**src/rtl/psum_accumulator_if.sv**
```systemverilog
// Handshake bundle between the adder tree, the partial-sum accumulator and
// the downstream row-result consumer.
interface psum_accumulator_if #(
    parameter int IN_W  = 25,
    parameter int ACC_W = 32
);
    logic             in_valid;
    logic             in_ready;
    logic [IN_W-1:0]  in_data;
    logic             out_valid;
    logic             out_ready;
    logic [ACC_W-1:0] out_data;
    logic             out_ovf;

    modport master (
        output in_valid, in_data, out_ready,
        input  in_ready, out_valid, out_data, out_ovf
    );

    modport slave (
        input  in_valid, in_data, out_ready,
        output in_ready, out_valid, out_data, out_ovf
    );
endinterface

```
**src/rtl/psum_accumulator.sv**
```systemverilog
// Partial-sum accumulator: sums a run of adder-tree beats (one per K-tile)
// into one saturated unsigned dot product per output row.
module psum_accumulator #(
    parameter int IN_W  = 25,
    parameter int ACC_W = 32,
    parameter int CNT_W = 8
) (
    input  logic              clk,
    input  logic              rst_n,
    input  logic [CNT_W-1:0]  cfg_beats,
    psum_accumulator_if.slave bus,
    output logic              busy
);
    localparam int SUM_W = ACC_W + 1;

    typedef enum logic [1:0] {
        IDLE  = 2'd0,
        ACCUM = 2'd1,
        HOLD  = 2'd2
    } state_t;

    state_t           state, state_n;
    logic [ACC_W-1:0] acc, acc_n;
    logic [ACC_W-1:0] res, res_n;
    logic [CNT_W-1:0] cnt, cnt_n;
    logic [CNT_W-1:0] beats_lat, beats_n;
    logic [CNT_W-1:0] first_beats;
    logic [CNT_W-1:0] cnt_inc;
    logic             ovf, ovf_n;
    logic             accept;
    logic [SUM_W-1:0] sat_sum;

    // Unsigned add with one guard bit; once a group has clamped it stays
    // clamped so the result never wraps back below full scale.
    // Returns {overflow_flag, clamped_sum}.
    function automatic logic [SUM_W-1:0] sat_add(
        input logic [ACC_W-1:0] a,
        input logic [IN_W-1:0]  b,
        input logic             sticky
    );
        logic [SUM_W-1:0] sum;
        sum = {1'b0, a} + SUM_W'(b);
        if (sum[ACC_W] || sticky) begin
            return {1'b1, {ACC_W{1'b1}}};
        end
        return {1'b0, sum[ACC_W-1:0]};
    endfunction

    assign bus.in_ready  = (state != HOLD);
    assign bus.out_valid = (state == HOLD);
    assign bus.out_data  = res;
    assign bus.out_ovf   = ovf;
    assign busy          = (state != IDLE);

    assign accept      = bus.in_valid && bus.in_ready;
    assign first_beats = (cfg_beats == '0) ? CNT_W'(1) : cfg_beats;
    assign cnt_inc     = cnt + CNT_W'(1);
    assign sat_sum     = sat_add(acc, bus.in_data, ovf);

    // Next-state and datapath update; every target defaults to holding.
    always_comb begin
        state_n = state;
        acc_n   = acc;
        res_n   = res;
        cnt_n   = cnt;
        beats_n = beats_lat;
        ovf_n   = ovf;
        case (state)
            IDLE: begin
                if (accept) begin
                    acc_n   = ACC_W'(bus.in_data);
                    cnt_n   = CNT_W'(1);
                    beats_n = first_beats;
                    ovf_n   = 1'b0;
                    if (first_beats == CNT_W'(1)) begin
                        res_n   = ACC_W'(bus.in_data);
                        state_n = HOLD;
                    end else begin
                        state_n = ACCUM;
                    end
                end
            end
            ACCUM: begin
                if (accept) begin
                    acc_n = sat_sum[ACC_W-1:0];
                    ovf_n = sat_sum[ACC_W];
                    cnt_n = cnt_inc;
                    if (cnt_inc == beats_lat) begin
                        res_n   = sat_sum[ACC_W-1:0];
                        state_n = HOLD;
                    end
                end
            end
            HOLD: begin
                if (bus.out_ready) begin
                    state_n = IDLE;
                end
            end
            default: begin
                state_n = IDLE;
            end
        endcase
    end

    // State and accumulator registers; reset discards any partial or held group.
    always_ff @(posedge clk) begin
        if (!rst_n) begin
            state     <= IDLE;
            acc       <= '0;
            res       <= '0;
            cnt       <= '0;
            beats_lat <= '0;
            ovf       <= 1'b0;
        end else begin
            state     <= state_n;
            acc       <= acc_n;
            res       <= res_n;
            cnt       <= cnt_n;
            beats_lat <= beats_n;
            ovf       <= ovf_n;
        end
    end
endmodule

```
**src/flat_wrapper.sv**
```systemverilog
// flat-port wrapper written by rule: the top's interface ports become plain ports
module psum_accumulator_flat 
#(
    parameter int IN_W  = 25,
    parameter int ACC_W = 32,
    parameter int CNT_W = 8
)
  (clk, rst_n, cfg_beats, busy, bus_in_valid, bus_in_data, bus_out_ready, bus_in_ready, bus_out_valid, bus_out_data, bus_out_ovf);
  psum_accumulator_if #(.IN_W(IN_W), .ACC_W(ACC_W)) bus_i ();
  input  logic clk;
  input  logic rst_n;
  input  logic [CNT_W-1:0] cfg_beats;
  output logic busy;
  input wire logic [$bits(bus_i.in_valid)-1:0] bus_in_valid;
  input wire logic [$bits(bus_i.in_data)-1:0] bus_in_data;
  input wire logic [$bits(bus_i.out_ready)-1:0] bus_out_ready;
  output wire logic [$bits(bus_i.in_ready)-1:0] bus_in_ready;
  output wire logic [$bits(bus_i.out_valid)-1:0] bus_out_valid;
  output wire logic [$bits(bus_i.out_data)-1:0] bus_out_data;
  output wire logic [$bits(bus_i.out_ovf)-1:0] bus_out_ovf;
  assign bus_i.in_valid = bus_in_valid;
  assign bus_i.in_data = bus_in_data;
  assign bus_i.out_ready = bus_out_ready;
  assign bus_in_ready = bus_i.in_ready;
  assign bus_out_valid = bus_i.out_valid;
  assign bus_out_data = bus_i.out_data;
  assign bus_out_ovf = bus_i.out_ovf;
  psum_accumulator #(.IN_W(IN_W), .ACC_W(ACC_W), .CNT_W(CNT_W)) u_core (.clk(clk), .rst_n(rst_n), .cfg_beats(cfg_beats), .bus(bus_i), .busy(busy));
endmodule
```
**config.mk**
```make
export PLATFORM = ihp-sg13g2
export DESIGN_NAME = psum_accumulator_flat
export DESIGN_NICKNAME = d
export VERILOG_FILES = /design/src/rtl/psum_accumulator_if.sv /design/src/rtl/psum_accumulator.sv /design/src/flat_wrapper.sv
export SDC_FILE = /design/constraint.sdc
export NUM_CORES = 1
export LEC_CHECK = 0
export BUFFER_PORTS_ARGS = -buffer_cell sg13g2_buf_4
export CORE_ASPECT_RATIO = 0.9
export CORE_MARGIN = 25
export CORE_UTILIZATION = 35
export CTS_CLUSTER_DIAMETER = 200
export CTS_CLUSTER_SIZE = 6
export DETAILED_ROUTE_END_ITERATION = 10
export REMOVE_ABC_BUFFERS = 1
export SLEW_MARGIN = 20
export SYNTH_ARGS = -nofsm -noshare
export SYNTH_HDL_FRONTEND = slang
export SYNTH_SLANG_ARGS = --single-unit
```
**constraint.sdc**
```tcl
create_clock -name clk -period 5.85 [get_ports clk]
set_clock_uncertainty 0.05 [all_clocks]
set_input_delay 1.17 -clock clk [delete_from_list [all_inputs] [get_ports clk]]
set_output_delay 1.17 -clock clk [all_outputs]
set_load 0.05 [all_outputs]
```
* Word-level counts from Yosys, hierarchy flattened
Index checks and enable logic that the tools add are counted.
Widths: inputs -> output; s select.
** Cells by class
- Muxes and demuxes :: 24
- Add/sub/neg operators :: 2
- Eq/ne operators :: 10
- Reductions and logical operators :: 10
** Operators with widths (number)
- $mux 32 :: 6
- $pmux 32 s2 :: 2
- $mux 33 :: 2
- $add 32x25->33 :: 1
- $mux 8 :: 3
- $pmux 8 s2 :: 1
- $mux 2 :: 5
- $add 8x1->8 const B :: 1
- $eq 8x1->1 const B :: 1
- $eq 8x8->1 :: 1
- $logic_not 8->1 :: 1
- $ne 2x1->1 const B :: 4
- $pmux 2 s3 :: 1
- $reduce_and 5->1 :: 1
- $ne 2x2->1 const B :: 2
- $reduce_and 4->1 :: 1
- $reduce_bool 2->1 :: 2
- $mux 1 :: 3
- $reduce_and 3->1 :: 1
- $eq 2x1->1 const B :: 1
- $eq 2x2->1 const B :: 1
- $logic_not 2->1 :: 1
- $pmux 1 s2 :: 1
- $reduce_and 2->1 :: 1
- 2 further kinds :: 2
** Storage, ports and cells
- Logic and storage cells :: 52
- Register bits :: 83

* Logic depth before layout (Yosys ltp)
Gate-level depths: netlist of run 1.
- Depth after elaboration :: 7
- Gate-level depth with buffers :: 15
- Gate-level depth less buffers :: 10

* Worst setup path before layout of run 1
OpenSTA, ideal clock, no wires.
- Path kind :: input port to flip-flop
- Start :: input port bus_in_data[9]
- End :: register u_core.acc[2]
- Arrival :: 2.591 ns
- Data required time :: 5.674 ns
- Setup time :: 0.126 ns
- Path slack :: 3.083 ns
- Cell stages on the path :: 14
- Cells stage by stage :: buf_4 > inv_1 > a221oi_1 > nand4_1 > or3_1 > nand4_1 > and4_1 > buf_4 > nor2_1 > buf_4 > buf_8 > a221oi_1 > nand2_1 > a21oi_1
** On the way
- Cells in the longest elaborated chain, start to end :: 6
** RTL lines
- start, declared :: RTL line flat_wrapper.sv:15 : input wire logic [$bits(bus_i.in_data)-1:0] bus_in_data;
- $add 32x25->33 :: RTL line psum_accumulator.sv:42 : sum = {1'b0, a} + SUM_W'(b);
- $logic_or 1x1->1 :: RTL line psum_accumulator.sv:43 : if (sum[ACC_W] || sticky) begin
- $mux 1 :: RTL line psum_accumulator.sv:43
- $mux 33 :: RTL line psum_accumulator.sv:46 : return {1'b0, sum[ACC_W-1:0]};
- $mux 32 :: RTL line psum_accumulator.sv:84 : if (accept) begin
- $pmux 32 s2 :: RTL line psum_accumulator.sv:68 : case (state)
- end signal, assigned :: RTL line psum_accumulator.sv:116 : acc <= acc_n;
- end, declared :: RTL line psum_accumulator.sv:23 : logic [ACC_W-1:0] acc, acc_n;
No other way between the ends. The select of a mux whose other input is x is not followed.
A chain may end at the register's enable or synchronous reset.

* Worst setup path in the final report of run 1
- Start :: input port bus_in_data[9]
- End :: register u_core.acc[7]
The elaborated chain is that of the path after synthesis.

==> results of run 1 <==
## per-layer routing
| metal | vias up | global-route usage [%] | wire length (um) |
|---|---|---|---|
| Metal2 | 3060 | 16.4 | 14600 |
| Metal1 | 3444 | - | - |
| Metal4 | 2 | 0.0699 | 1060 |
| Metal3 | 175 | 11.3 | 13000 |
| Metal5 | - | 0 | 14 |
## kinds of logic after synthesis
| family | synth area share (%) |
|---|---|
| AO/OA/AOI/OAI | 21.5 |
| XOR/XNOR | 5.18 |
| buffers and inverters | 9.42 |
| flip-flops | 33.7 |
| multiplexers | 1.66 |
| other | 0.0602 |
| AND/OR/NAND/NOR | 28.5 |
## area by class of cell
| cell class | instances | area (um^2) | area share [%] |
|---|---|---|---|
| clock buffer | 17 | 749 | 5.35 |
| sequential | 83 | 4070 | 29.0 |
| clock inverter | 13 | 70.8 | 0.505 |
| tie | 83 | 602 | 4.30 |
| multi-input combinational | 700 | 6850 | 48.9 |
| timing repair buffer | 134 | 1500 | 10.7 |
| inverter | 33 | 181 | 1.29 |
## worst min-delay path, delay by kind of cell, from the launching register on
kind	cells	cell delay [ps]
AOI/OAI and AO/OA	1	40
and+or+nand+nor	1	40
DFF	1	180
## how the worst max path moves through the flow
stage                                          to  depth (start not counted)
after floorplan            u_core.bus.out_data[6]                          6
after global placement    u_core.bus.out_data[21]                         13
after detailed placement           u_core.acc[15]                         13
after CTS                 u_core.bus.out_data[15]                         13
after global routing      u_core.bus.out_data[25]                         14
final                               u_core.acc[7]                         13
## power groups by stage
stage                     clock network [mW]  registers [mW]  logic, mW
after global routing                   0.649           0.809      0.243
after global placement                     0           0.813      0.214
after CTS                              0.626           0.807      0.218
final                                  0.617           0.807      0.221
after floorplan                            0           0.814      0.137
after detailed placement                   0           0.814      0.217
## stage by stage
stage          power, mW  hold WS [ps]
4_1_cts             1.65           242
3_5_place_dp        1.03           232
5_1_grt             1.70           258
3_3_place_gp        1.03           237
6_report            1.64           240
2_1_floorplan      0.951           235
## cell usage in the layout, fill, tap and decap left out, types with 32 or more instances in the layout
cell,instances
buf_4,72
tiehi,83
and2_1,37
dfrbpq_1,83
buf_1,62
o21ai_1,89
inv_1,45
nor3_1,32
a21oi_1,94
nand2_1,98
nand3_1,36
nor2_1,80
## state kept, by name (all words and copies together) (netlist names)
name	count
u_core.beats_lat	8
u_core.state	2
u_core.bus.out_data	32
u_core.cnt	8
u_core.acc	32
u_core.bus.out_ovf	1
==> metrics, run 1 <==
R2R Path End=u_core.bus.out_data[0]; WP buf/inv=4; max cap viols=0; synthesis-stage register bit count=83; number of diodes=0; GRT overflow=0; failing checks=fanout limit; DP Worst Slack=approximately 2400 ps; Area contributors post-synth=dfrbpq_1, a21oi_1, o21ai_1, nand2_1, nor2_1; num ports=73; Slew HR=between 70% and 80%; RSZ-0062 raised after global routing=false; antenna viol nets, final=0; WS Path Type=input pin to flip-flop; Final Critical Period=3230 ps; WHS Endpoint=u_core.bus.out_data[23]; share of cells above drive strength 1=a little under a tenth; HPWL after DPL=about 23 mm; initial antenna violation count=0; setup bufs post-CTS=0; Starting Density=roughly 36%; Post-synth top cells=nand2_1, a21oi_1, o21ai_1, dfrbpq_1, nor2_1; most used cell, CP=nand4_1; Post-CTS Hold Fix Bufs=0; vias in the first global route=approximately 6700; r2r setup slk=3090 ps; Area Overhead vs Synth=16.2%; power share of the sequential group=49.1%; R2R cell count=12; CTS tree=done; post-synth top area share=33.7%; Critical Path Max Stage Delay=roughly 400 ps; status=finished with violations; Routed WL=28.7 mm; Layout Cell Area excl Fill=around 14000 um^2; fin nets=around 1100; CP Launch Type=input pin; H-tree lvl count=4; synth unique cells=37; Worst EP arrival=around 3400 ps; sw frac=21.4%; post_cts resized=0; Critical Path Start=bus_in_data[9]; cell family with most CP delay=simple AND/OR/NAND/NOR gates; Cell Count, Final, Fillers Out=1063; pin count of the biggest net entering global routing=17; internal cell power=~1.3 mW; Vias/cell=between 6 and 7; worst r2r src=u_core.cnt[0]; die area=between 50000 and 60000 um^2; Area after DPL=around 13000 um^2; combinational group share of total power=13.4%; DR WL/cell=27.0 um; worst-margin pin slew=around 540 ps; slowest CP cell=nand4_1; Critical Path End Type=flip-flop; Leak=approximately 1300 nW; cell taking the most area after synthesis=dfrbpq_1; most frequent cell after synthesis=nand2_1; first-pass GRT wire length=44.2 mm; clock-pin slew on the worst setup and hold paths=30 ps; mean post-synth cell area=13.3 um^2; Worst-Skew Late Latency=300 ps; Synth Flop Type=dfrbpq_1; Core Region=about 34000 um^2; Synth warnings=1; max-fanout violation count=1; row cnt=46; Die W=around 250 um; CTS Buf Count=17; clock group share of total power=between 30% and 40%; TNS Setup=0 ps; sequential-to-total area share from yosys stat=33.7%; NetSw=351 uW; fillers=around 2200; I/O Buffers=72; WP data required=~6000 ps; WHS Path Cells=2; Total GRT Usage=under 10%; gpl congestion=between 0.4 and 0.5; CTS Root Cell=buf_8; clock buffer depth=2; final hold viol count=0; 1st-iter DRT viols=between 300 and 400; power per cell area=roughly 120 nW/um^2; DRT Pass-1 Iters=5; Setup violations, final=0; Slew Limit Fails=0; Core Util, Final=~41%; die height=approximately 230 um; # DRC=0; CP cell instances=buf_4 > buf_1 > inv_1 > a221oi_1 > nand4_1 > or3_1 > nand4_1 > nand4_1 > and2_1 > buf_1 > a221oi_1 > a21oi_1 > nor2_1; CP Max Fanout=7; fmax=slightly above 300 MHz; HP Start=u_core.bus.out_data[23]; final worst setup slack=2620 ps; num tapcells=0; final worst path period share=a little under three fifths; VDD IR max=0.00430 V; Synth Cell Area=12100 um^2; # clock sinks=83; Min-Delay Path Class=flip-flop to flip-flop; Cells after Synth=slightly above 900; Inst Count DP=1033; Vias=6681
(Power assumes the default switching activity.)
==> inputs of run 2 (changes only) <==
Clock period 5.85 ns to 2.8 ns, I/O delays scaled along.
==> metrics, run 2 (synthesis results as in run 1) <==
status=finished with violations (unchanged); failing checks=fanout limit (unchanged); Leak=1300 nW (about the same); max-fanout violation count=1 (unchanged); HPWL after DPL=23.0 mm (was 22.7 mm); Setup violations, final=0 (unchanged); final hold viol count=0 (unchanged); Starting Density=35.6% (unchanged); H-tree lvl count=4 (unchanged); DP Worst Slack=218 ps (was 2360 ps); WP data required=2920 ps (was 5980 ps); Routed Metal4 length=1.25 mm (was 1.06 mm); Area Overhead vs Synth=16.7% (was 16.2%); Area after DPL=13300 um^2 (was 13200 um^2); # clock sinks=83 (unchanged); Slew Limit Fails=0 (unchanged); setup bufs post-CTS=0 (unchanged); GRT overflow=0 (unchanged); CTS tree=done (unchanged); row cnt=46 (unchanged); Total GRT Usage=6.83% (was 6.81%); Critical Path Max Stage Delay=270 ps (was 400 ps); first-pass GRT wire length=44.3 mm (was 44.2 mm); Die W=246 um (unchanged); fmax=between 400 and 500 MHz; initial antenna violation count=0 (unchanged); RSZ-0062 raised after global routing=false (unchanged); Min-Delay Path Class=flip-flop to flip-flop (unchanged); WS Path Type=flip-flop to flip-flop (was input pin to flip-flop); vias in the first global route=6664 (was 6657); Layout Cell Area excl Fill=14100 um^2 (was 14000 um^2); gpl congestion=0.482 (was 0.485); share of cells above drive strength 1=10.0% (was 9.50%); CTS Root Cell=buf_8 (unchanged); antenna viol nets, final=0 (unchanged); CP Max Fanout=8 (was 7); Critical Path End Type=flip-flop (unchanged); slowest CP cell=and4_1 (was nand4_1); Core Region=33900 um^2 (unchanged); I/O Buffers=72 (unchanged); TNS Setup=0 ps (unchanged); die height=226 um (unchanged); Final Critical Period=2470 ps; pin count of the biggest net entering global routing=17 (unchanged); fin nets=1096 (was 1089); Slew HR=78.2% (was 78.5%); number of diodes=0 (unchanged); WL Metal3=13.4 mm (was 13.0 mm); max cap viols=0 (unchanged); power per cell area=244 nW/um^2 (was 117 nW/um^2); Post-CTS Hold Fix Bufs=0 (unchanged); DRT Pass-1 Iters=4 (was 5); CP Launch Type=flip-flop (was input pin); Worst-Skew Late Latency=300 ps (about the same); num ports=73 (unchanged); num tapcells=0 (unchanged); CP cell instances=and4_1 > nand3_1 > nor2b_1 > nor4_1 > nand4_1 > a21oi_1 > buf_1 > buf_1 > nand4_1 > a221oi_1 > nor4_1 (was buf_4 > buf_1 > inv_1 > a221oi_1 > nand4_1 > or3_1 > nand4_1 > nand4_1 > and2_1 > buf_1 > a221oi_1 > a21oi_1 > nor2_1); Vias=6737 (was 6681); Metal2 WL=14.3 mm (was 14.6 mm); commonest non-fill, non-tap cell in the layout=nand2_1 (unchanged); clock-pin slew on the worst setup and hold paths=30 ps (about the same); # DRC=0 (unchanged); Final Hold Slack=239 ps (was 240 ps); Vias/cell=6.30 (was 6.29); post_cts resized=0 (unchanged); VDD IR max=0.00572 V (was 0.00430 V); clock buffer depth=2 (unchanged); final worst path period share=between 80% and 90%; DR WL/cell=27.0 um (about the same); 1st-iter DRT viols=378 (was 397); worst-margin pin slew=546 ps (was 540 ps); most frequent cells in the layout=nand2_1, a21oi_1, o21ai_1, dfrbpq_1, tiehi (unchanged); die area=55500 um^2 (unchanged); Core Util, Final=41.5% (was 41.4%); Routed WL=28.9 mm (was 28.7 mm); final worst setup slack=334 ps (was 2620 ps); Worst EP arrival=2590 ps (was 3360 ps); CTS Buf Count=17 (unchanged)
run 2: stage by stage:
step	cells	total power, mW
2_1_floorplan	899	1.99
3_3_place_gp	1040	2.15
3_5_place_dp	1040	2.16
4_1_cts	1070	3.45
5_1_grt	1070	3.56
6_report	1070	3.44
run 2: layer usage:
| metal | global-route usage [%] | share of wire [%] |
|---|---|---|
| Metal2 | 16.1 | 49 |
| Metal3 | 11.4 | 46 |
| Metal4 | 0.256 | 4.3 |
| Metal5 | 0 | 0.021 |
run 2: area by class of cell:
cell class | instances | area [um^2]
fillers | 2177 | 19800
multi-input cells | 700 | 6850
flip-flops and latches | 83 | 4070
repair buffers | 141 | 1560
clock buffers | 17 | 749
tie cells | 83 | 602
inverters | 33 | 181
clock inverters | 13 | 70.8
run 2: worst paths after layout:
| kind | start | to | slack [ps] | cells after the start |
|---|---|---|---|---|
| min | u_core.bus.out_data[21] | u_core.bus.out_data[21] | 240 | 2 |
| max | u_core.cnt[0] | u_core.bus.out_data[19] | 330 | 11 |
| max reg2reg | u_core.cnt[0] | u_core.bus.out_data[19] | 330 | 11 |
| min reg2reg | u_core.bus.out_data[21] | u_core.bus.out_data[21] | 240 | 2 |
run 2: worst max-delay path, delay by kind of cell (launching register included):
family,cells,cell delay [ps]
AND/OR/NAND/NOR,7,1250
buffers and inverters,2,460
AO/OA/AOI/OAI,2,330
flip-flops,1,250
run 2: power by group:
part	switching, mW	total, mW	internal [mW]
Clock	0.416	1.29	0.869
Sequential	0.0324	1.69	1.65
Combinational	0.288	0.467	0.179
Total	0.737	3.44	2.70
==> inputs of run 3 (changes only) <==
Settings changed: ABC_AREA set to 1, CORE_MARGIN 25 to 35.
==> metrics, run 3 <==
Critical Path Start=bus_in_data[0] (was u_core.cnt[0]); first-pass GRT wire length=29.9 mm (was 44.3 mm); CP Max Fanout=2 (was 8); pin count of the biggest net entering global routing=17 (unchanged); mux share of post-synthesis cell area=0% (was 1.66%); Metal2 WL=10.0 mm (was 14.3 mm); max cap viols=0 (unchanged); commonest non-fill, non-tap cell in the layout=nand2_1 (unchanged); status=finished with violations (unchanged); CTS Buf Count=17 (unchanged); Vias/cell=5.25 (was 6.30); Cells after Synth=673 (was 909); die area=53900 um^2 (was 55500 um^2); # DRC=0 (unchanged); RSZ-0062 raised after global routing=false (unchanged); Post-synth top cells=nand2_1, a21oi_1, o21ai_1, dfrbpq_1, inv_1 (was nand2_1, a21oi_1, o21ai_1, dfrbpq_1, nor2_1); sequential-to-total area share from yosys stat=44.2% (was 33.7%); CTS tree=done (unchanged); DRT Pass-1 Iters=4 (unchanged); synthesis-stage register bit count=83 (unchanged); Area contributors post-synth=dfrbpq_1, a21oi_1, nand2_1, o21ai_1, nor2_1 (was dfrbpq_1, a21oi_1, o21ai_1, nand2_1, nor2_1); synth unique cells=23 (was 37); worst r2r src=u_core.cnt[0] (unchanged); Area Overhead vs Synth=29.1% (was 16.7%); initial antenna violation count=0 (unchanged); fmax=402 MHz (was 406 MHz); most used cell, CP=nand2_1; fin nets=908 (was 1096); Simple-Gate Fraction of Synth Area=23.6% (was 28.5%); cell taking the most area after synthesis=dfrbpq_1 (unchanged); Layout Cell Area excl Fill=11900 um^2 (was 14100 um^2); Leak=894 nW (was 1300 nW); HPWL after DPL=15.8 mm (was 23.0 mm); Vias=4632 (was 6737); max-fanout violation count=1 (unchanged); worst-margin pin slew=419 ps (was 546 ps); final worst path period share=88.8% (was 88.1%); cell family with most CP delay=simple AND/OR/NAND/NOR gates (unchanged); VDD IR max=0.00666 V (was 0.00572 V); DP Worst Slack=5.40 ps (was 218 ps); num tapcells=0 (unchanged); fillers=1549 (was 2177); share of cells above drive strength 1=13.3% (was 10.0%); gpl congestion=0.500 (was 0.482); CTS Root Cell=buf_8 (unchanged); post_cts resized=0 (unchanged); Die W=241 um (was 246 um); Critical Path End Type=flip-flop (unchanged); register area=4070 um^2 (unchanged); CP Launch Type=input pin (was flip-flop); power per cell area=294 nW/um^2 (was 244 nW/um^2); Area after DPL=11100 um^2 (was 13300 um^2); setup bufs post-CTS=0 (unchanged); antenna viol nets, final=0 (unchanged); DR WL/cell=21.9 um (was 27.0 um); Synth warnings=1 (unchanged); Post-CTS Hold Fix Bufs=0 (unchanged); HP Start=u_core.beats_lat[3] (was u_core.bus.out_data[21]); final hold viol count=0 (unchanged); r2r setup slk=420 ps (was 330 ps); # clock sinks=83 (unchanged); WP buf/inv=1 (was 2); most frequent cells in the layout=nand2_1, a21oi_1, o21ai_1, dfrbpq_1, tiehi (unchanged); num ports=73 (unchanged); row cnt=39 (was 46); Compound-Gate Fraction of Synth Area=18.4% (was 21.5%); Total GRT Usage=4.77% (was 6.83%); Setup violations, final=0 (unchanged); mean post-synth cell area=13.7 um^2 (was 13.3 um^2); Critical Path Max Stage Delay=160 ps (was 270 ps); final worst setup slack=313 ps (was 334 ps); Final Critical Period=2490 ps (was 2470 ps); H-tree lvl count=4 (unchanged); Slew Limit Fails=0 (unchanged); Slew HR=83.3% (was 78.2%); die height=224 um (was 226 um); number of diodes=0 (unchanged); Worst-Skew Late Latency=300 ps (about the same); 1st-iter DRT viols=172 (was 378); Synth Flop Type=dfrbpq_1 (unchanged); I/O Buffers=72 (unchanged); Multi-input gate area=4500 um^2 (was 6850 um^2); Synth Cell Area=9200 um^2 (was 12100 um^2); clock-pin slew on the worst setup and hold paths=30 ps (about the same); GRT overflow=0 (unchanged); xor/xnor share of the synthesized area=6.94% (was 5.18%); WL Metal3=9.21 mm (was 13.4 mm); Worst EP arrival=2610 ps (was 2590 ps); Routed WL=19.3 mm (was 28.9 mm); most frequent cell after synthesis=nand2_1 (unchanged); WS Path Type=input pin to flip-flop (was flip-flop to flip-flop); main combinational cell family by area after synthesis=simple AND/OR/NAND/NOR gates (unchanged); slowest CP cell=o21ai_1 (was and4_1); Starting Density=36.5% (was 35.6%); WP data required=2920 ps (about the same); Min-Delay Path Class=flip-flop to flip-flop (unchanged); failing checks=fanout limit (unchanged); post-synth top area share=44.2% (was 33.7%); vias in the first global route=4853 (was 6664); clock buffer depth=2 (unchanged); Routed Metal4 length=130 um (was 1.25 mm); Core Region=25200 um^2 (was 33900 um^2)
## run 3: cell count changes in the layout (fill, tap and decap cells not counted), sizes merged, moves of 11 or more
cell    delta
or2       -21
inv       +29
nand2b    +23
nand2     +25
nor4      -14
nor2      -26
mux2      -11
a21o      -23
and2      -35
nand3     -25
a221oi    -31
nor3      -30
## run 3: cell families (layout without fill, tap and decap cells)
group	count (synthesis)	after routing
xor+xnor	44	44
flops	83	83
buf+inv	97	224
compound gates	185	185
other cells	1	83
simple gates	263	263
## run 3: worst paths after layout
path                                                end  cells past startpoint
worst max-delay path            u_core.bus.out_data[23]                     29
worst min-delay path                u_core.beats_lat[3]                      2
worst max register to register  u_core.bus.out_data[17]                     16
worst min register to register      u_core.beats_lat[3]                      2
## run 3: power breakdown
part / internal [mW] / switching [mW] / total [mW]
logic: 0.191 / 0.293 / 0.484
registers: 1.70 / 0.0344 / 1.74
clock network: 0.869 / 0.397 / 1.27
## run 3: worst min-delay path, stage by stage (launching register included)
cell	delay, ps
dfrbpq_1	160
inv_1	50
a21oi_1	60
## run 3: layout make-up
class | instances | area share, %
timing repair buffer | 132 | 13.1
multi-input combinational | 492 | 37.9
sequential | 83 | 34.2
clock buffer | 17 | 6.31
inverter | 62 | 2.84
clock inverter | 13 | 0.595
tie | 83 | 5.07
## run 3: through the flow
step	TNS (ps)	hold WS [ps]	std cells	utilization, %	total power, mW
6_report	0	258	882	47.2	3.49
5_1_grt	0	281	882	47.2	3.63
4_1_cts	0	259	882	47.2	3.52
3_5_place_dp	0	251	852	43.9	2.24
3_3_place_gp	-1.05	246	852	43.9	2.24
2_1_floorplan	-30230	229	720	-	2.06
## run 3: layer usage
layer	part of all wire [%]	GRT usage, %	vias up
Metal5	0	0	-
Metal1	-	-	2614
Metal2	52	10.8	1998
Metal4	0.67	0	0
Metal3	48	8.47	20
